The PDK used here is ASAP7 with modified .lib files: the timing, capacitance and power values were changed, while the .lef, .gds and wire RC files are unchanged. All results below are for the modified .lib, and differ from what the original PDK gives.

[src/rtl/box_plotter.sv]
// rtl/box_plotter.sv - box request FIFO expanded into row-major per-pixel VGA plot writes
// Optional clipping to the 160x120 visible area is enabled by defining BOX_PLOTTER_CLIP_EN.
module box_plotter #(
    parameter int BOX_W = 4,
    parameter int BOX_H = 3,
    parameter int DEPTH = 4
) (
    input  logic       clk,
    input  logic       resetn,
    input  logic       req_valid,
    input  logic [7:0] req_x,
    input  logic [6:0] req_y,
    input  logic [2:0] req_colour,
    output logic       req_ready,
    output logic [7:0] vga_x,
    output logic [6:0] vga_y,
    output logic [2:0] vga_colour,
    output logic       plot,
    output logic       box_done,
    output logic       busy
);
    localparam int AW = $clog2(DEPTH);
    localparam int PW = AW + 1;
    localparam logic [PW-1:0] FULL    = PW'(DEPTH);
    localparam logic [2:0]    CX_LAST = 3'(BOX_W - 1);
    localparam logic [2:0]    CY_LAST = 3'(BOX_H - 1);

    typedef enum logic {S_IDLE, S_DRAW} state_t;

    logic [17:0]   mem_q [DEPTH];
    logic [PW-1:0] wr_ptr_q, rd_ptr_q, count_q;
    logic [PW-1:0] wr_ptr_d, rd_ptr_d, count_d;

    state_t     state_q, state_d;
    logic [2:0] cx_q, cx_d, cy_q, cy_d;
    logic [7:0] base_x_q, base_x_d;
    logic [6:0] base_y_q, base_y_d;
    logic [2:0] base_col_q, base_col_d;

    logic       push, pop, last_px;
    logic [17:0] head;
    logic [8:0] sum_x;
    logic [7:0] sum_y;
    logic       clipped;

    assign req_ready = (count_q != FULL);
    assign push      = req_valid && req_ready;
    assign head      = mem_q[AW'(rd_ptr_q)];

    always_ff @(posedge clk) begin
        if (push) begin
            mem_q[AW'(wr_ptr_q)] <= {req_x, req_y, req_colour};
        end
    end

    always_comb begin
        wr_ptr_d = wr_ptr_q;
        rd_ptr_d = rd_ptr_q;
        count_d  = count_q;
        if (push) begin
            wr_ptr_d = wr_ptr_q + 1'b1;
        end
        if (pop) begin
            rd_ptr_d = rd_ptr_q + 1'b1;
        end
        case ({push, pop})
            2'b10:   count_d = count_q + 1'b1;
            2'b01:   count_d = count_q - 1'b1;
            default: count_d = count_q;
        endcase
    end

    // On the final pixel cx/cy are left in place so the coordinates hold through IDLE.
    always_comb begin
        state_d    = state_q;
        cx_d       = cx_q;
        cy_d       = cy_q;
        base_x_d   = base_x_q;
        base_y_d   = base_y_q;
        base_col_d = base_col_q;
        pop        = 1'b0;
        last_px    = 1'b0;
        case (state_q)
            S_IDLE: begin
                if (count_q != '0) begin
                    pop = 1'b1;
                    {base_x_d, base_y_d, base_col_d} = head;
                    cx_d    = '0;
                    cy_d    = '0;
                    state_d = S_DRAW;
                end
            end
            S_DRAW: begin
                last_px = (cx_q == CX_LAST) && (cy_q == CY_LAST);
                if (cx_q == CX_LAST) begin
                    if (cy_q == CY_LAST) begin
                        state_d = S_IDLE;
                    end else begin
                        cx_d = '0;
                        cy_d = cy_q + 3'd1;
                    end
                end else begin
                    cx_d = cx_q + 3'd1;
                end
            end
            default: state_d = S_IDLE;
        endcase
    end

    always_ff @(posedge clk) begin
        if (!resetn) begin
            wr_ptr_q   <= '0;
            rd_ptr_q   <= '0;
            count_q    <= '0;
            state_q    <= S_IDLE;
            cx_q       <= '0;
            cy_q       <= '0;
            base_x_q   <= '0;
            base_y_q   <= '0;
            base_col_q <= '0;
        end else begin
            wr_ptr_q   <= wr_ptr_d;
            rd_ptr_q   <= rd_ptr_d;
            count_q    <= count_d;
            state_q    <= state_d;
            cx_q       <= cx_d;
            cy_q       <= cy_d;
            base_x_q   <= base_x_d;
            base_y_q   <= base_y_d;
            base_col_q <= base_col_d;
        end
    end

    assign sum_x = {1'b0, base_x_q} + {6'd0, cx_q};
    assign sum_y = {1'b0, base_y_q} + {5'd0, cy_q};

`ifdef BOX_PLOTTER_CLIP_EN
    assign clipped = (sum_x >= 9'd160) || (sum_y >= 8'd120);
`else
    assign clipped = 1'b0;
`endif

    assign vga_x      = sum_x[7:0];
    assign vga_y      = sum_y[6:0];
    assign vga_colour = base_col_q;
    assign plot       = (state_q == S_DRAW) && !clipped;
    assign box_done   = last_px;
    assign busy       = (count_q != '0) || (state_q != S_IDLE);
endmodule
[config.mk]
export PLATFORM = asap7
export DESIGN_NAME = box_plotter
export DESIGN_NICKNAME = d
export VERILOG_FILES = /design/src/rtl/box_plotter.sv
export SDC_FILE = /design/constraint.sdc
export NUM_CORES = 1
export LEC_CHECK = 0
export ABC_CLOCK_PERIOD_IN_PS = 425
export BC_NLDM_LIB_FILES = /design/modified/asap7sc7p5t_AO_RVT_FF_nldm_211120.lib /design/modified/asap7sc7p5t_INVBUF_RVT_FF_nldm_220122.lib /design/modified/asap7sc7p5t_OA_RVT_FF_nldm_211120.lib /design/modified/asap7sc7p5t_SIMPLE_RVT_FF_nldm_211120.lib /design/modified/asap7sc7p5t_SEQ_RVT_FF_nldm_220123.lib
export BUFFER_PORTS_ARGS = -buffer_cell BUFx4_ASAP7_75t_R
export CAP_MARGIN = 20
export CORE_ASPECT_RATIO = 0.75
export CORE_UTILIZATION = 29
export CORNER = BC
export CTS_BUF_LIST = BUFx8_ASAP7_75t_R
export DETAILED_ROUTE_END_ITERATION = 6
export GPL_TIMING_DRIVEN = 1
export PLACE_DENSITY = 0.46
export SYNTH_ARGS = -nofsm -noshare
export SYNTH_HDL_FRONTEND = slang
export SYNTH_SLANG_ARGS = --single-unit
[constraint.sdc]
# times in ps, capacitances in fF
create_clock -name clk -period 425 [get_ports clk]
set_clock_uncertainty 5 [all_clocks]
set_input_delay 21.25 -clock clk [delete_from_list [all_inputs] [get_ports clk]]
set_output_delay 21.25 -clock clk [all_outputs]
set_load 5 [all_outputs]
[asap7_excerpts/config.mk]
# Excerpt of asap7/config.mk
# A value set with ?= is a default, which the design's own settings replace.
export DONT_USE_CELLS          = *x1p*_ASAP7* *xp*_ASAP7*
export DONT_USE_CELLS          += SDF* ICG*
export MIN_ROUTING_LAYER       ?= M2
export MIN_CLK_ROUTING_LAYER   ?= M4
export MAX_ROUTING_LAYER       ?= M7
[asap7_excerpts/tech.lef]
# Excerpt of asap7/lef/asap7_tech_1x_201209.lef
LAYER M1
  TYPE ROUTING ;
  DIRECTION VERTICAL ;
  PITCH 0.036 ;
  WIDTH 0.018 ;
END M1
LAYER M2
  TYPE ROUTING ;
  DIRECTION HORIZONTAL ;
  WIDTH 0.018 ;
  PITCH 0.045 0.036 ;
END M2
LAYER M3
  TYPE ROUTING ;
  DIRECTION VERTICAL ;
  PITCH 0.036 ;
  WIDTH 0.018 ;
END M3
LAYER M4
  TYPE ROUTING ;
  DIRECTION HORIZONTAL ;
  PITCH 0.048 ;
  WIDTH 0.024 ;
END M4
LAYER M5
  TYPE ROUTING ;
  DIRECTION VERTICAL ;
  PITCH 0.048 ;
  WIDTH 0.024 ;
END M5
LAYER M6
  TYPE ROUTING ;
  DIRECTION HORIZONTAL ;
  PITCH 0.064 ;
  WIDTH 0.032 ;
END M6
LAYER M7
  TYPE ROUTING ;
  DIRECTION VERTICAL ;
  PITCH 0.064 ;
  WIDTH 0.032 ;
  TYPE ROUTING ;
  DIRECTION VERTICAL ;
END M7
# Excerpt of asap7/lef/asap7sc7p5t_28_R_1x_220121a.lef
SITE asap7sc7p5t
  CLASS CORE ;
  SIZE 0.054 BY 0.270 ;
END asap7sc7p5t
[asap7_excerpts/setRC.tcl]
# Excerpt of asap7/setRC.tcl
# Resistance in kohm and capacitance in fF, per um of wire. Final timing uses extracted values instead.
set_layer_rc -layer M2 -resistance 4.62311E-02 -capacitance 1.84542E-01
set_layer_rc -layer M3 -resistance 3.63251E-02 -capacitance 1.53955E-01
set_layer_rc -layer M4 -resistance 2.03083E-02 -capacitance 1.89434E-01
set_layer_rc -layer M5 -resistance 1.93005E-02 -capacitance 1.71593E-01
set_layer_rc -layer M6 -resistance 1.18619E-02 -capacitance 1.76146E-01
set_layer_rc -layer M7 -resistance 1.25311E-02 -capacitance 1.47030E-01
set_wire_rc -signal -resistance 3.23151E-02 -capacitance 1.73323E-01
set_wire_rc -clock -resistance 5.13971E-02 -capacitance 1.44549E-01
[asap7_excerpts/modified/cells.lib]
/* Modified .lib (not the original ASAP7 values) */
/* Excerpt of the modified library that the flow read. It holds, for a selection of cell families,
   the type with the most instances after synthesis (run 1). Some cells of the worst setup path
   after layout (run 1) are included. Delay tables are given for some arcs of that path, cut to the
   rows and columns near its slews and loads. Of an arc's conditions, only those that set its delay
   on the path are kept. The other tables are samples, cut to their first index points. All files
   have the units and conditions of the first. Everything else is left out. */
/* /design/modified/asap7sc7p5t_AO_RVT_FF_nldm_211120.lib (modified) */
library (asap7sc7p5t_AO_RVT_FF_nldm_211120) {
  delay_model : table_lookup;
  capacitive_load_unit (1,ff);
  leakage_power_unit : "1pW";
  time_unit : "1ps";
  voltage_unit : "1V";
  nom_voltage : 0.77;
  lu_table_template (delay_template_7x7_x1) {
    variable_1 : input_net_transition;
    variable_2 : total_output_net_capacitance;
  }
  power_lut_template (power_template_7x7_x1) {
    variable_1 : input_transition_time;
    variable_2 : total_output_net_capacitance;
  }
  cell (AO21x1_ASAP7_75t_R) {
    area : 0.08748;
    leakage_power () {
      value : 59.871;
    }
    pin (Y) {
      direction : output;
      function : "(A1 * A2) + (B)";
      timing () {
        related_pin : "A1";
        timing_sense : positive_unate;
        timing_type : combinational;
        cell_rise (delay_template_7x7_x1) {
          index_1 ("5, 10");
          index_2 ("0.72, 1.44, 2.88");
          values ( \
            "21.5346, 25.5073, 32.623", \
            "23.068, 27.0471, 34.1534" \
          );
        }
      }
      internal_power () {
        related_pin : "B";
        when : "(!A1 * !A2)";
        rise_power (power_template_7x7_x1) {
          index_1 ("5, 10, 20");
          index_2 ("0.72, 1.44");
          values ( \
            "0.11958, 0.125206", \
            "0.113839, 0.118468", \
            "0.110477, 0.114673" \
          );
        }
      }
    }
    pin (A1) {
      direction : input;
      capacitance : 0.78121;
    }
    pin (A2) {
      direction : input;
      capacitance : 0.799058;
    }
    pin (B) {
      direction : input;
      capacitance : 0.799423;
    }
  }
}
/* /design/modified/asap7sc7p5t_INVBUF_RVT_FF_nldm_220122.lib (modified) */
library (asap7sc7p5t_INVBUF_RVT_FF_nldm_211120) {
  lu_table_template (delay_template_7x7_x1) {
    variable_1 : input_net_transition;
    variable_2 : total_output_net_capacitance;
  }
  cell (BUFx2_ASAP7_75t_R) {
    area : 0.0729;
    leakage_power () {
      value : 66.9735;
    }
    pin (Y) {
      direction : output;
      function : "A";
    }
    pin (A) {
      direction : input;
      capacitance : 0.542419;
    }
  }
  cell (BUFx6f_ASAP7_75t_R) {
    area : 0.1458;
    pin (Y) {
      direction : output;
      function : "A";
      timing () {
        related_pin : "A";
        timing_sense : positive_unate;
        timing_type : combinational;
        cell_rise (delay_template_7x7_x1) {
          index_1 ("5, 10, 20");
          index_2 ("2.88, 5.76");
          values ( \
            "21.5766, 24.8551", \
            "24.6175, 27.8794", \
            "29.5105, 32.8102" \
          );
        }
      }
    }
    pin (A) {
      direction : input;
      capacitance : 1.25317;
    }
  }
  cell (INVx1_ASAP7_75t_R) {
    area : 0.04374;
    leakage_power () {
      value : 27.7238;
    }
    pin (Y) {
      direction : output;
      function : "!A";
    }
    pin (A) {
      direction : input;
      capacitance : 0.608507;
    }
  }
  cell (INVx2_ASAP7_75t_R) {
    area : 0.05832;
    pin (Y) {
      direction : output;
      function : "!A";
      timing () {
        related_pin : "A";
        timing_sense : negative_unate;
        timing_type : combinational;
        cell_rise (delay_template_7x7_x1) {
          index_1 ("20, 40");
          index_2 ("1.44, 2.88, 5.76");
          values ( \
            "12.2232, 16.6691, 23.4416", \
            "16.2474, 22.1276, 31.3169" \
          );
        }
      }
    }
    pin (A) {
      direction : input;
      capacitance : 1.1752;
    }
  }
}
/* /design/modified/asap7sc7p5t_OA_RVT_FF_nldm_211120.lib (modified) */
library (asap7sc7p5t_OA_RVT_FF_nldm_211120) {
  lu_table_template (delay_template_7x7_x1) {
    variable_1 : input_net_transition;
    variable_2 : total_output_net_capacitance;
  }
  cell (OA211x2_ASAP7_75t_R) {
    area : 0.11664;
    leakage_power () {
      value : 141.732;
    }
    pin (Y) {
      direction : output;
      function : "(A1 * B * C) + (A2 * B * C)";
      timing () {
        related_pin : "A1";
        timing_sense : positive_unate;
        timing_type : combinational;
        cell_rise (delay_template_7x7_x1) {
          index_1 ("5, 10, 20");
          index_2 ("1.44, 2.88");
          values ( \
            "35.0398, 40.2607", \
            "37.6094, 42.6572", \
            "42.5569, 47.7272" \
          );
        }
      }
    }
    pin (A1) {
      direction : input;
      capacitance : 0.746809;
    }
    pin (A2) {
      direction : input;
      capacitance : 0.787178;
    }
    pin (B) {
      direction : input;
      capacitance : 0.603083;
    }
    pin (C) {
      direction : input;
      capacitance : 0.61722;
    }
  }
}
/* /design/modified/asap7sc7p5t_SIMPLE_RVT_FF_nldm_211120.lib (modified) */
library (asap7sc7p5t_SIMPLE_RVT_FF_nldm_250407) {
  lu_table_template (delay_template_7x7) {
    variable_1 : input_net_transition;
    variable_2 : total_output_net_capacitance;
  }
  power_lut_template (power_template_7x7) {
    variable_1 : input_transition_time;
    variable_2 : total_output_net_capacitance;
  }
  cell (AND3x1_ASAP7_75t_R) {
    area : 0.08748;
    cell_leakage_power : 94.1442;
    leakage_power () {
      value : 94.1442;
    }
    pin (Y) {
      direction : output;
      function : "(A * B * C)";
      timing () {
        related_pin : "A";
        timing_sense : positive_unate;
        timing_type : combinational;
        cell_rise (delay_template_7x7) {
          index_1 ("5, 10");
          index_2 ("0.72, 1.44, 2.88");
          values ( \
            "28.2205, 32.8071, 40.6389", \
            "30.4704, 35.0314, 42.8511" \
          );
        }
      }
      internal_power () {
        related_pin : "C";
        rise_power (power_template_7x7) {
          index_1 ("5, 10, 20");
          index_2 ("0.72, 1.44, 2.88");
          values ( \
            "0.441792, 0.45379, 0.468268", \
            "0.428765, 0.440634, 0.455156", \
            "0.416679, 0.424443, 0.43738" \
          );
        }
      }
    }
    pin (A) {
      direction : input;
      capacitance : 0.627189;
    }
    pin (B) {
      direction : input;
      capacitance : 0.587949;
    }
    pin (C) {
      direction : input;
      capacitance : 0.6196;
    }
  }
  cell (FAx1_ASAP7_75t_R) {
    area : 0.20412;
    cell_leakage_power : 221.054;
    leakage_power () {
      value : 221.054;
    }
    pin (CON) {
      direction : output;
      function : "(!A * !B) + (!A * !CI) + (!B * !CI)";
      timing () {
        related_pin : "A";
        timing_sense : negative_unate;
        timing_type : combinational;
        when : "(!B * CI)";
        cell_fall (delay_template_7x7) {
          index_1 ("20, 40, 80");
          index_2 ("0.72, 1.44, 2.88");
          values ( \
            "22.2504, 27.1507, 36.3756", \
            "26.4815, 32.0472, 42.1877", \
            "32.2697, 39.0075, 50.9878" \
          );
        }
      }
    }
    pin (SN) {
      direction : output;
      function : "(A * B * !CI) + (A * !B * CI) + (!A * B * CI) + (!A * !B * !CI)";
    }
    pin (A) {
      direction : input;
      capacitance : 2.34977;
    }
    pin (B) {
      direction : input;
      capacitance : 2.57828;
    }
    pin (CI) {
      direction : input;
      capacitance : 1.89898;
    }
  }
  cell (NAND2x1_ASAP7_75t_R) {
    area : 0.08748;
    cell_leakage_power : 105.883;
    leakage_power () {
      value : 105.883;
    }
    pin (Y) {
      direction : output;
      function : "(!A) + (!B)";
      timing () {
        related_pin : "A";
        timing_sense : negative_unate;
        timing_type : combinational;
        cell_rise (delay_template_7x7) {
          index_1 ("5, 10");
          index_2 ("0.72, 1.44");
          values ( \
            "9.46103, 11.9038", \
            "11.4607, 13.918" \
          );
        }
      }
    }
    pin (A) {
      direction : input;
      capacitance : 1.43504;
    }
    pin (B) {
      direction : input;
      capacitance : 1.43713;
    }
  }
  cell (NOR2x1_ASAP7_75t_R) {
    area : 0.08748;
    cell_leakage_power : 44.4967;
    leakage_power () {
      value : 44.4967;
    }
    pin (Y) {
      direction : output;
      function : "(!A * !B)";
      timing () {
        related_pin : "A";
        timing_sense : negative_unate;
        timing_type : combinational;
        cell_rise (delay_template_7x7) {
          index_1 ("5, 10");
          index_2 ("0.72, 1.44, 2.88");
          values ( \
            "10.4339, 13.3389, 19.0207", \
            "12.3081, 15.3058, 21.016" \
          );
        }
      }
    }
    pin (A) {
      direction : input;
      capacitance : 1.30733;
    }
    pin (B) {
      direction : input;
      capacitance : 1.32503;
    }
  }
  cell (OR3x1_ASAP7_75t_R) {
    area : 0.08748;
    cell_leakage_power : 101.929;
    leakage_power () {
      value : 101.929;
    }
    pin (Y) {
      direction : output;
      function : "(A) + (B) + (C)";
      timing () {
        related_pin : "B";
        timing_sense : positive_unate;
        timing_type : combinational;
        cell_fall (delay_template_7x7) {
          index_1 ("10, 20");
          index_2 ("0.72, 1.44, 2.88");
          values ( \
            "41.7661, 47.0352, 55.7965", \
            "46.2981, 51.5628, 60.343" \
          );
        }
      }
    }
    pin (A) {
      direction : input;
      capacitance : 0.83673;
    }
    pin (B) {
      direction : input;
      capacitance : 0.784879;
    }
    pin (C) {
      direction : input;
      capacitance : 0.827223;
    }
  }
  cell (XNOR2x2_ASAP7_75t_R) {
    area : 0.16038;
    cell_leakage_power : 111.143;
    leakage_power () {
      value : 111.143;
    }
    pin (Y) {
      direction : output;
      function : "(A * B) + (!A * !B)";
    }
    pin (A) {
      direction : input;
      capacitance : 1.10388;
    }
    pin (B) {
      direction : input;
      capacitance : 1.03463;
    }
  }
  cell (XOR2x2_ASAP7_75t_R) {
    area : 0.16038;
    pin (Y) {
      direction : output;
      function : "(A * !B) + (!A * B)";
      timing () {
        related_pin : "A";
        timing_sense : non_unate;
        timing_type : combinational;
        cell_rise (delay_template_7x7) {
          index_1 ("20, 40, 80");
          index_2 ("1.44, 2.88");
          values ( \
            "30.0346, 32.9048", \
            "34.2136, 37.0611", \
            "40.3432, 43.1984" \
          );
        }
      }
    }
    pin (A) {
      direction : input;
      capacitance : 1.01574;
    }
    pin (B) {
      direction : input;
      capacitance : 1.10337;
    }
  }
}
/* /design/modified/asap7sc7p5t_SEQ_RVT_FF_nldm_220123.lib (modified) */
library (asap7sc7p5t_SEQ_RVT_FF_nldm_220123) {
  lu_table_template (delay_template_7x7) {
    variable_1 : input_net_transition;
    variable_2 : total_output_net_capacitance;
  }
  power_lut_template (passive_power_template_7x1) {
    variable_1 : input_transition_time;
  }
  cell (DFFHQNx1_ASAP7_75t_R) {
    area : 0.2916;
    leakage_power () {
      value : 131.107;
    }
    pin (QN) {
      direction : output;
      function : "IQN";
      timing () {
        related_pin : "CLK";
        timing_sense : non_unate;
        timing_type : rising_edge;
        cell_fall (delay_template_7x7) {
          index_1 ("20, 40");
          index_2 ("1.44, 2.88");
          values ( \
            "59.249, 67.7913", \
            "65.0524, 73.5927" \
          );
        }
      }
    }
    pin (CLK) {
      direction : input;
      capacitance : 0.50635;
      internal_power () {
        when : "(!D * !QN)";
        fall_power (passive_power_template_7x1) {
          index_1 ("5, 10");
          values ( \
            "0.686142, 0.680603" \
          );
        }
      }
    }
    pin (D) {
      direction : input;
      capacitance : 0.602709;
    }
    ff (IQN,IQNN) {
      clocked_on : "CLK";
      next_state : "!D";
    }
  }
}
(results with the modified .lib)
# ---- Word-level counts from Yosys, hierarchy flattened
# Memory sizes are Yosys's and may differ from the RTL's. A register that Yosys moved wholly into a read port is not among the register bits.
# Index checks and enable logic that the tools add are counted.
dict set report classes {
  bitwise 1
  n_mux 16
  multipliers 0
  addsub 8
  shifts 0
  eq_ne 9
  reduce_logical 9
  n_lt_le_gt_ge 0
  n_div 0
}
# op n
set op_table {}
lappend op_table {{$pmux 3 s2} 3}
lappend op_table {{$add 3x1->3 const B} 5}
lappend op_table {{$mux 3} 5}
lappend op_table {{$add 8x3->8} 1}
lappend op_table {{$add 7x3->7} 1}
lappend op_table {{$mux 1} 7}
lappend op_table {{$eq 3x2->1 const B} 2}
lappend op_table {{$ne 3x3->1 const B} 2}
lappend op_table {{$ne 2x2->1 const B} 2}
lappend op_table {{$reduce_and 2->1} 2}
lappend op_table {{$reduce_and 3->1} 1}
lappend op_table {{$reduce_bool 3->1} 1}
lappend op_table {{$sub 3x1->3 const B} 1}
lappend op_table {{$eq 2x1->1 const B} 1}
lappend op_table {{$eq 2x2->1 const B} 1}
lappend op_table {{$logic_and 1x1->1} 2}
lappend op_table {{$ne 2x1->1 const B} 1}
lappend op_table {{$pmux 1 s2} 1}
lappend op_table {{$reduce_bool 2->1} 1}
lappend op_table {{$logic_not 1->1} 1}
lappend op_table {{$logic_or 1x1->1} 1}
lappend op_table {{$not 1->1} 1}
dict set report word_totals {
  n_memories 1
  output_inout_bits 22
  in_bits 21
  latchBits 0
  rom_bits 0
  ramBits 72
  regBits 16
  elab_cells 50
}
# name words width rd rd_clocked_by_memory_dff wr line_no
set mem_list {}
lappend mem_list {mem_q 4 18 1 1 1 30} ;# logic [17:0] mem_q [DEPTH];

# ---- Longest topological paths before layout
# Gate-level depths: netlist (run 1).
dict set report depth {
  ltp_word 5
  mapped_depth 8
}

# ---- Worst setup path before layout (run 1)
# No wires, ideal clock.
dict set report synth_path {
  path_kind {register to output}
  startpoint {register cy_q[0]}
  endpoint {output vga_y[6]}
  path_slack_ps 63.8
  stages_incl_launch_ff 8
  arrival_ps 335.0
  cell_sequence {DFFHQNx1 > BUFx2 > OR2x2 > INVx1 > FAx1 > MAJx2 > OR3x1 > XOR2x2}
}
dict set report synth_via {
  elab_chain_len 1
}
# item line_no
set synth_rtl {}
lappend synth_rtl {{from (decl)} 35} ;# logic [2:0] cx_q, cx_d, cy_q, cy_d;
lappend synth_rtl {{from (signal assigned)} 127} ;# cy_q <= cy_d;
lappend synth_rtl {{$add 7x3->7} 135} ;# assign sum_y = {1'b0, base_y_q} + {5'd0, cy_q};
lappend synth_rtl {{to (decl)} 16} ;# output logic [6:0] vga_y,
# No other way between the ends.

# ---- Final worst setup path (run 1)
# Ends and elaborated chain as after synthesis.

# ---- The excerpt's cells in the synthesized netlist (run 1)
# cell_type n area_um2
set synth_cells_by_type {}
lappend synth_cells_by_type {DFFHQNx1 104 30.326}
lappend synth_cells_by_type {INVx1 82 3.587}
lappend synth_cells_by_type {AND3x1 80 6.998}
lappend synth_cells_by_type {AO21x1 78 6.823}
lappend synth_cells_by_type {NAND2x1 62 5.424}
lappend synth_cells_by_type {OA211x2 43 5.016}
lappend synth_cells_by_type {BUFx2 34 2.479}
lappend synth_cells_by_type {OR3x1 23 2.012}
lappend synth_cells_by_type {XNOR2x2 9 1.443}
lappend synth_cells_by_type {XOR2x2 7 1.123}
lappend synth_cells_by_type {NOR2x1 7 0.612}
lappend synth_cells_by_type {BUFx6f 5 0.729}
lappend synth_cells_by_type {FAx1 2 0.408}
lappend synth_cells_by_type {{other types (22)} 75 8.544}
lappend synth_cells_by_type {{all cells} 611 75.524}

# ---- Cell delays on the worst setup path of the routed design (run 1)
# Extracted parasitics: loads include the wires, and delays are computed at the effective capacitance, not at the whole load.
dict set report layout_launch {
  path_kind {register to output}
  launch_clk_at_ps 87.8
}
# cell_type arc edges input_wire_delay_ps input_slew_ps fanout load_cap_fF arc_delay_ps
set layout_path_arcs {}
lappend layout_path_arcs {DFFHQNx1 CLK->QN rise->fall 0.0 29.1 2 1.74 63.6}
lappend layout_path_arcs {OR2x2 B->Y fall->fall 0.2 28.4 4 3.62 53.8}
lappend layout_path_arcs {INVx2 A->Y fall->rise 0.3 29.2 1 2.39 17.4}
lappend layout_path_arcs {FAx1 A->CON rise->fall 0.1 21.1 2 2.16 32.0}
lappend layout_path_arcs {MAJx2 C->Y fall->fall 0.2 55.0 1 0.84 44.0}
lappend layout_path_arcs {OR3x1 B->Y fall->fall 0.1 13.3 1 1.10 46.0}
lappend layout_path_arcs {XOR2x2 A->Y fall->rise 0.1 23.2 1 1.32 30.4}
lappend layout_path_arcs {BUFx6f A->Y rise->rise 0.1 9.8 1 5.10 26.8}
dict set report layout_path_end {
  arrival_ps 403.3
  required_ps 398.8
  path_slack_ps -4.6
}

(results with the modified .lib)
==> metrics list, run 1 <==
- Status: finished, violations left
- The checks that failed: negative setup slack.
- Part of the power in combinational logic: 0.342
- Final Hold Vio Count: 0
- Aggregate routed wire length: 1.73 mm
* Setup repair after global routing missed its margin: yes
* Average wire per standard cell: 2.20 um
- Total number of yosys warnings: 1
- The count of buffers added on input and output ports is 42.
- Placeable core region: 256 um^2
- Global-route wire length before repair: 2.68 mm
- Area share of the leading cell type in the synthesized netlist: 0.402
* R2r endpoint: base_x_q[3]
- Post-route cell area: 86.8 um^2
- Net switching share of the total power: 0.328
- For this configuration, the core starts out at a cell density of 0.295.
- Crit path max fanout: 4
- First-pass iteration count of the detailed router: 4
- Layout cell share with drive strength beyond 1: 0.323
- The detailed router put a total of 842 um of wire on M2.
* Io pins: 43
* Die Area: 330 um^2
- The share of total power dissipated in sequential elements is 0.436.
* TritonCTS buffer count: 9
* Transition at the pin with the smallest max-transition slack: 162 ps
- R2R Path Start: count_q[1]
- In the post-synthesis netlist, the biggest area contributors are DFFHQNx1_ASAP7_75t_R (40%), AND3x1_ASAP7_75t_R (9.3%), AO21x1_ASAP7_75t_R (9.0%).
* Detailed-route via count: 5425
- Number of filler instances in the final layout: 1222
- Counting every net in the synthesized netlist gives 634.
* Internal: 0.815 mW
- Counting flops and latches in the post-synthesis netlist gives 104.
* Placed instance area: 80.5 um^2
- Endpoint of the most critical setup path: vga_y[6]
- Summed over all nets, wire length on M4 after detailed routing comes to 108 um.
* DRC violation count after routing: 0
* Critical path data arrival time: 403 ps
- Worst EP required: 399 ps
- Number of global-route vias before repair: 5005
* 1st-iter DRT viols: 133
* FMAX: 2.33 GHz
- The tree is rooted in a BUFx8_ASAP7_75t_R.
- Crit path kind: reg2out
* Psw: 0.397 mW
- Syn avg cell area: 0.124 um^2
- For this run, the total global-route usage over all layers was measured as 0.0641.
* Top FF cell, synth: DFFHQNx1_ASAP7_75t_R
* Antenna Cells: 0
- Of the total synthesized cell area, the portion taken by XOR and XNOR cells is 0.0340.
- Maximum number of pins on one net before global-route repair: 33
- Of the total synthesized cell area, the portion taken by full adders, half adders and majority gates is 0.00888.
- The commonest cells after synthesis are DFFHQNx1_ASAP7_75t_R (104), INVx1_ASAP7_75t_R (82), AND3x1_ASAP7_75t_R (80), AO21x1_ASAP7_75t_R (78), NAND2x1_ASAP7_75t_R (62).
- The H-tree was split into 3 levels.
- Length of routed M3 wiring: 755 um
- Latest clock arrival within the worst-skew pair: 89 ps
- CTS tree: built
* Die extent in x: 20.6 um
* Post-synthesis cell count: 611
- Clock period minus final worst setup slack: 430 ps
* Count of cells along the worst register-to-register path: 5
- Highest layer used for signal routing: M5
- In this run the remaining antenna-violating nets after routing total 0.
- Summed over all nets, the half-perimeter wirelength after detailed placement is 1.15 mm.
- Using the TritonRoute via totals, the vias-per-cell ratio works out to 6.89.
* Cell with the most instances after synthesis: DFFHQNx1_ASAP7_75t_R
- Part of the Yosys area used for sequential elements: 0.402
* Largest family of logic cells by synthesized area: simple AND/OR/NAND/NOR gates
- Floorplan row count: 51
- The post-synthesis compound-gate area fraction came to 0.212.
- Clk slew on worst S/H paths: 30 ps
- Sink count of the clock tree: 104
- Net count, final: 703
* Static leakage: 55.6 nW
* Post-synthesis instance area: 75.5 um^2
- Power comes to 1.21 mW.
- The tool flagged a number of max-cap violations equal to 0.
- Slack of the critical path: -4.57 ps
- Source of the critical timing path: cy_q[0]
- The worst-case IR drop observed on VDD is 2.74 mV.
- Relative to the synthesized area, the layout overhead comes to 14.9%.
- The die is 16.0 um tall.
* Share of the clock period used by the worst path: 1.01
- Final Wtd Congestion: 0.545
* Count of cell types in the netlist: 35
- STA classifies the critical path startpoint as a register.
* Share of total power in the clock network: 0.222
- Counting flops with an async set or reset pin after synthesis yields a share of 0.
- The worst setup path is captured at an output port.
- Final-report max-slew violation count: 0
- Tightest Hold Check Type: in2reg
- Worst rel slew slack: 0.493
* Register-to-register path setup slack: 32 ps
- Counting along the longest clock path gives a buffer depth of 2.
- Global routing finished with a remaining overflow of 0.
* Post-synthesis simple-gate area fraction: 0.237
- Top cell type by total area after synthesis: DFFHQNx1_ASAP7_75t_R
* Count of endpoints failing setup in the final report: 3
- Power spread over the standard cell area amounts to 14000 mW/mm^2.
-- kinds of logic (layout without fill, tap and decap cells) --
kind of cell | count (synthesis) | after routing
xor+xnor | 16 | 16
simple gates | 201 | 201
compound gates | 155 | 155
fa+ha+maj | 4 | 4
buf+inv | 131 | 205
flops | 104 | 104
-- state kept, by name, summed over array words and instances (netlist names) --
register	count
mem_q	72
state_q	1
count_q	3
cx_q	3
wr_ptr_q	2
base_y_q	7
vga_colour	3
base_x_q	8
cy_q	3
rd_ptr_q	2
-- through the flow --
stage / instances / hold slack, ps / setup slack (ps) / TNS, ps / utilization
global placement: 726 / 67.4 / 40.4 / 0 / 0.315
floorplan: 611 / 25.4 / 63.8 / 0 / -
global route: 787 / 10.4 / -18.0 / -46.6 / 0.339
finish: 787 / 13.8 / -4.57 / -6.10 / 0.339
detailed placement: 726 / 67.8 / 38.4 / 0 / 0.315
CTS: 787 / 10.4 / -14.6 / -38.1 / 0.339
-- area by class of cell --
class	instances	area [um^2]	area share
clock buffer	9	1.57	0.0181
clock inverter	7	0.904	0.0104
timing repair buffer	107	10.1	0.117
sequential	104	30.4	0.351
tap	102	2.97	0.0343
inverter	82	3.66	0.0422
multi-input combinational	376	37.1	0.427
-- power groups by stage --
stage	clock [mW]	combinational, mW	sequential [mW]
3_5_place_dp	0	0.396	0.544
2_1_floorplan	0	0.343	0.530
4_1_cts	0.273	0.415	0.529
3_3_place_gp	0	0.395	0.544
6_report	0.269	0.415	0.529
5_1_grt	0.283	0.434	0.534
-- cells in the final DEF (no fill, tap or decap), types with 3 or more instances in the layout --
master                Yosys  routed
BUFx4_ASAP7_75t_R         0      35
NOR2x1_ASAP7_75t_R        7       7
OR4x1_ASAP7_75t_R         3       3
OR2x2_ASAP7_75t_R         6       6
DFFHQNx1_ASAP7_75t_R    104      97
AOI21x1_ASAP7_75t_R      22      22
XNOR2x2_ASAP7_75t_R       9       9
OA211x2_ASAP7_75t_R      43      43
INVx2_ASAP7_75t_R         0       5
BUFx3_ASAP7_75t_R         5      21
AND3x1_ASAP7_75t_R       80      80
OA21x2_ASAP7_75t_R        4       4
BUFx8_ASAP7_75t_R         0       9
NAND2x1_ASAP7_75t_R      62      62
OR5x1_ASAP7_75t_R         4       4
INVx3_ASAP7_75t_R         0       3
AND2x2_ASAP7_75t_R       11      11
OR3x1_ASAP7_75t_R        23      23
BUFx2_ASAP7_75t_R        34      37
XOR2x2_ASAP7_75t_R        7       7
AO21x1_ASAP7_75t_R       78      78
DFFHQNx2_ASAP7_75t_R      0       6
BUFx6f_ASAP7_75t_R        5      13
INVx1_ASAP7_75t_R        82      77
-- worst min path at each step --
stage	from	cells past startpoint	slack, ps	end
3_5_place_dp	req_y[5]	2	68	mem_q[0][8]
6_report	req_x[1]	4	14	mem_q[2][11]
3_3_place_gp	req_y[5]	2	67	mem_q[0][8]
4_1_cts	req_x[1]	4	10	mem_q[2][11]
5_1_grt	req_x[1]	4	10	mem_q[2][11]
2_1_floorplan	req_x[7]	1	25	mem_q[0][17]
-- repair_timing --
action / CTS / global route
cloned: 0 / 0
endpoints found under the setup margin: 9 / 8
gates resized for setup: 17 / 5
setup buffers: 8 / 0
hold buffers: 37 / 0
endpoints found under the hold margin: 92 / 0
pin swaps: 15 / 12
-- worst max-delay path, stage by stage (launching register included) --
cell and delay [ps]:
DFFHQNx1_ASAP7_75t_R 64, OR2x2_ASAP7_75t_R 54, INVx2_ASAP7_75t_R 17, FAx1_ASAP7_75t_R 32, MAJx2_ASAP7_75t_R 44, OR3x1_ASAP7_75t_R 46, XOR2x2_ASAP7_75t_R 30, BUFx6f_ASAP7_75t_R 27
-- routing by layer --
metal,up-vias,global-route usage
M7,-,0
M1,2178,-
M4,24,0.0188
M6,0,0
M3,239,0.113
M5,0,0.0130
M2,2984,0.170
Note: power is estimated with default switching activity, not from simulation.
==> inputs of run 2 (changes only) <==
- REMOVE_ABC_BUFFERS: unset -> 1
(results with the modified .lib)
==> metrics list, run 2 (synthesis gave the netlist of run 1 again) <==
* Layout Area Growth over Synthesis: 13.7%
- Tightest Hold Check Type: in2reg
* Most frequent cells in the layout: DFFHQNx1_ASAP7_75t_R (99), INVx1_ASAP7_75t_R (80), AND3x1_ASAP7_75t_R (80)
* First-pass iteration count of the detailed router: 3
- For this run, design rule violations remaining after detail routing come to 0.
- The detailed router finished its first iteration with 85 violations.
- The detail route stage leaves a number of antenna-violating nets equal to 0.
- The number of failing hold endpoints at the final stage is 0.
- In the final timing run, aggregate negative setup slack is -8.23 ps.
- Floorplan row count: 51
- The first global-routing pass estimated 2.53 mm of wire.
- Critical path data arrival time: 402 ps
* Average wire per standard cell: 2.08 um
- CTS tree: built
* Clk slew on worst S/H paths: 29 ps
* Post-route cell area: 85.9 um^2
- Based on the critical path, the design can be clocked at up to 2.33 GHz.
- In the final design database the tool counted 700 nets.
- Average via count per standard cell: 6.76
- The flow ran to the end, but the final reports show violations.
- Leaving out fill and tap cells, the most frequent cell in the layout is DFFHQNx1_ASAP7_75t_R.
- Core Util, Final: 0.336
* Worst slack at placement: 51.3 ps
- The worst setup path is launched from a register.
- Number of global-route vias before repair: 5025
- Worst rel slew slack: 0.464
- Pwr per Cell Area: 13800 mW/mm^2
- STA classifies the critical path endpoint as an output port.
- Number of flip-flops in the largest register: 72
- STA puts the critical path data required time at 399 ps.
- Count of max-cap constraint violations: 0
- By startpoint and endpoint, the worst setup path is classified as reg2out.
- After global routing, the most crowded layer is M2.
- For the worst-skew pair, the clock arrives at the later sink with an insertion delay of 87 ps.
- In the final routing, the length of wire on M2 measures 754 um.
* Total Routing Usage GR: 0.0604
- The die is 20.6 um wide.
- Number of filler instances in the final layout: 1227
- Maximum number of pins on one net before global-route repair: 33
- Floorplan die height: 16.0 um
- For this run, global-route usage on M2 was measured as 0.148.
* Detailed placer's ending HPWL: 1.09 mm
- Wire length on M4: 89 um
* Static leakage: 54.8 nW
- CTS built an H-tree with a depth of 3.
- Worst IR drop on VDD: 3.56 mV
* Length of routed M3 wiring: 760 um
* Final Wtd Congestion: 0.526
- Of the available clock period, the critical path in the final layout requires 1.01.
- TritonCTS buffer count: 9
- Count of endpoints failing setup in the final report: 3
- Reg with most FFs: mem_q
* Maximum buffer depth of the clock tree: 2
- M3 routing resource usage after global routing: 0.116
- For this run, global-route usage on M4 was measured as 0.0184.
- Failing checks: negative setup slack
- Regs by FF count: mem_q x72, base_x_q x8, base_y_q x7
- In the final layout, the share of cells above drive strength 1 is 0.312.
- Detailed-route via count: 5296
- Aggregate routed wire length: 1.63 mm
* Die Area: 330 um^2
* Sink count of the clock tree: 104
* Setup repair after global routing missed its margin: yes
- Setup slack on the critical path of the routed design comes to -3.62 ps.
- Clock period minus final worst setup slack: 429 ps
- Transition at the pin with the smallest max-transition slack: 172 ps
- The count of pins over their slew limit was 0.
- Starting density of the core: 0.295
* Number of port buffers: 42
- Io pins: 43
- Summed over all layers, the global routing overflow is 0.
- In this run the standard cell core region covers 256 um^2.
* Crit path max fanout: 4
- 0 antenna diodes ended up in the layout.
* Placed instance area: 80.1 um^2
* Clk root buf: BUFx8_ASAP7_75t_R
run 2: cell count changes in the layout (fill, tap and decap cells not counted), sizes merged:
cell	previous run	this run
BUF	116	113
INV	88	89
CKINVDC	1	0
run 2: final timing paths:
check | start | endpoint | slack [ps] | cells past startpoint
worst min-delay path | resetn | base_y_q[0] | 3 | 2
worst max register to register | count_q[1] | mem_q[1][11] | 40 | 4
worst min register to register | vga_colour[1] | vga_colour[1] | 70 | 2
worst max-delay path | cy_q[0] | vga_y[6] | -4 | 7
run 2: through the flow:
stage	power [mW]	hold slack [ps]	std cells
final	1.19	2.63	784
after global routing	1.23	1.92	784
after CTS	1.19	0.357	783
after detailed placement	0.933	67.2	724
after global placement	0.930	66.7	724
after floorplan	0.865	18.2	562
run 2: layout make-up:
type	count	area, um^2	share of cell area
repair buffers	104	9.68	0.113
multi-input cells	376	37.1	0.432
clock inverters	7	0.510	0.00594
flip-flops and latches	104	30.4	0.354
clock buffers	9	1.57	0.0183
well taps	102	2.97	0.0346
inverters	82	3.66	0.0426
run 2: critical path, cell delays in order (launching register included):
cell and delay, ps:
DFFHQNx1_ASAP7_75t_R 63, OR2x2_ASAP7_75t_R 54, INVx2_ASAP7_75t_R 18, FAx1_ASAP7_75t_R 31, MAJx2_ASAP7_75t_R 44, OR3x1_ASAP7_75t_R 47, XOR2x2_ASAP7_75t_R 30, BUFx6f_ASAP7_75t_R 27
run 2: per-layer routing:
metal,part of all wire,vias to the layer above
M7,0,-
M6,0,0
M5,0.018,0
M4,0.055,30
M3,0.47,184
M2,0.46,2910
M1,-,2172
run 2: where the power goes:
part / internal, mW / total (mW) / switching [mW]
Clock: 0.123 / 0.252 / 0.129
Combinational: 0.213 / 0.408 / 0.195
Sequential: 0.470 / 0.527 / 0.0571
run 2: what timing repair did:
action / CTS / global route
pin swaps: 14 / 9
gates resized for setup: 15 / 5
endpoints found under the setup margin: 9 / 8
endpoints found under the hold margin: 72 / 1
setup buffers: 7 / 0
hold buffers: 36 / 1
==> inputs of run 3 (changes only) <==
- ABC_CLOCK_PERIOD_IN_PS: 425 -> 439
- clock period: 425 -> 439 ps (I/O delays scaled with it)
(results with the modified .lib)
==> metrics list, run 3 (synthesis gave the netlist of run 1 again) <==
* Layout Area Growth over Synthesis: 13.8%
* Aggregate routed wire length: 1.66 mm
- Die Area: 330 um^2
- In this run the horizontal extent of the chip is 20.6 um.
- Clock-pin slew was measured on the worst setup and hold paths at 27 ps.
- For the pin with the worst max-slew slack, the measured transition is 179 ps.
- Leaving out fill and tap cells, the most frequent cells in the layout are DFFHQNx1_ASAP7_75t_R (99), AND3x1_ASAP7_75t_R (80), INVx1_ASAP7_75t_R (79).
- Setup repair after global routing could not meet its margin everywhere.
- Placeable core region: 256 um^2
* Launching element type of the critical path: register
- The number of failing hold endpoints at the final stage is 0.
- Static leakage: 54.9 nW
- Share of the clock period used by the worst path: 0.980
* FMAX: 2.32 GHz
- Average via count per standard cell: 6.85
* 1st-iter DRT viols: 147
- After detailed routing, the average wire length per cell comes to 2.12 um.
- The number of global-route vias before repair was 5036.
* Worst slack at placement: 60.8 ps
- CTS tree: built
* Count of endpoints failing setup in the final report: 0
* Reg with most FFs: mem_q
- The tool flagged a number of max-cap violations equal to 0.
* Tightest Hold Check Type: in2reg
- The worst setup path is captured at an output port.
* Net count, final: 699
- Post-DRT Antenna Nets: 0
- Starting density of the core: 0.295
* Sink count of the clock tree: 104
* Peak per-stage delay on the critical path: 63 ps
* Pwr per Cell Area: 13500 mW/mm^2
- Number of port buffers: 42
- The largest registers in the layout are mem_q x72, base_x_q x8, base_y_q x7.
* Maximum buffer depth of the clock tree: 2
- Maximum number of pins on one net before global-route repair: 39
- First-pass iteration count of the detailed router: 4
* Post-route cell area: 85.9 um^2
* Detailed placer's ending HPWL: 1.08 mm
- For this run, the total global-route usage over all layers was measured as 0.0623.
* Status: complete, no violations
- Worst EP required: 412 ps
- Clk root buf: BUFx8_ASAP7_75t_R
* Final-report max-slew violation count: 0
- Antenna Cells: 0
- The register with the most flip-flops in the layout has 72 of them.
* Io pins: 43
- Global-route wire length before repair: 2.62 mm
* Final worst hold slack: 3.77 ps
- Most common library cell in the layout ignoring fill and taps: DFFHQNx1_ASAP7_75t_R
* Worst rel slew slack: 0.441
- Latest clock arrival within the worst-skew pair: 87 ps
* Layout cell share with drive strength beyond 1: 0.314
- After floorplanning, the core was divided into 51 placement rows.
* DRC violation count after routing: 0
- Worst IR drop on VDD: 3.50 mV
* Slack of the critical path: 8.72 ps
- Across all layers, the routed design uses 5363 vias.
* Critical path data arrival time: 403 ps
- The largest individual stage delay along the critical path comes from the cell DFFHQNx1_ASAP7_75t_R.
* Critical-path cell list: OR2x2 -> INVx2 -> FAx1 -> MAJx2 -> OR3x1 -> XOR2x2 -> BUFx6f
- TritonCTS buffer count: 9
- The critical path is of the reg2out type.
* Clock period minus final worst setup slack: 430 ps
- The total overflow left after global routing is 0.
- Placed instance area: 80.0 um^2
- The H-tree generated during clock tree synthesis spans 3 levels.
* Final Wtd Congestion: 0.537
* Floorplan die height: 16.0 um
- In this run the worst path has a maximum fanout of 4.
[run 3: cell count changes in the layout (fill, tap and decap cells not counted), sizes merged]
| cell | delta |
|---|---|
| INV | -2 |
| BUF | +1 |
[run 3: cell type report]
type	instances	area, um^2
multi-input combinational	376	37.1
fill	1221	170
clock inverter	5	0.306
inverter	82	3.66
timing repair buffer	103	9.52
clock buffer	11	1.92
sequential	104	30.4
tap	102	2.97
[run 3: report_power, final]
| part | internal [mW] | switching (mW) |
|---|---|---|
| Clock | 0.138 | 0.120 |
| Sequential | 0.455 | 0.0557 |
| Combinational | 0.205 | 0.189 |
[run 3: through the flow]
step	utilization	setup TNS [ps]	std cells	total power, mW
floorplan	-	-10750	562	0.838
global route	0.336	-4.06	783	1.20
global placement	0.313	0	722	0.901
detailed placement	0.313	0	722	0.903
finish	0.336	0	783	1.16
CTS	0.334	-2.28	778	1.17
[run 3: critical path: cells and delay by family, from the launching register on]
kind	cells	cell delay [ps]
AND/OR/NAND/NOR	2	101
buffers and inverters	2	44
adder cells (fa/ha/maj)	2	76
flip-flops	1	63
XOR/XNOR	1	31
[run 3: final timing paths]
check / startpoint / endpoint / slack, ps / cells past startpoint
worst min register to register: vga_colour[2] / vga_colour[2] / 69 / 2
worst min-delay path: resetn / base_y_q[3] / 4 / 2
worst max register to register: count_q[0] / mem_q[2][16] / 52 / 5
worst max-delay path: base_y_q[0] / vga_y[6] / 9 / 7
[run 3: timing repair]
item,in CTS,in global routing
gates resized for setup,10,4
setup buffers,6,4
hold buffers,34,1
hold endpoints to repair,72,1
pin swaps,9,6
setup endpoints to repair,6,5
[run 3: layer usage]
| layer | vias up | track usage | wire (um) |
|---|---|---|---|
| M1 | 2170 | - | - |
| M3 | 190 | 0.119 | 780 |
| M2 | 2973 | 0.152 | 765 |
| M7 | - | 0 | 0 |
| M6 | 0 | 0 | 0 |
| M4 | 30 | 0.0220 | 86 |
| M5 | 0 | 0.00992 | 26 |
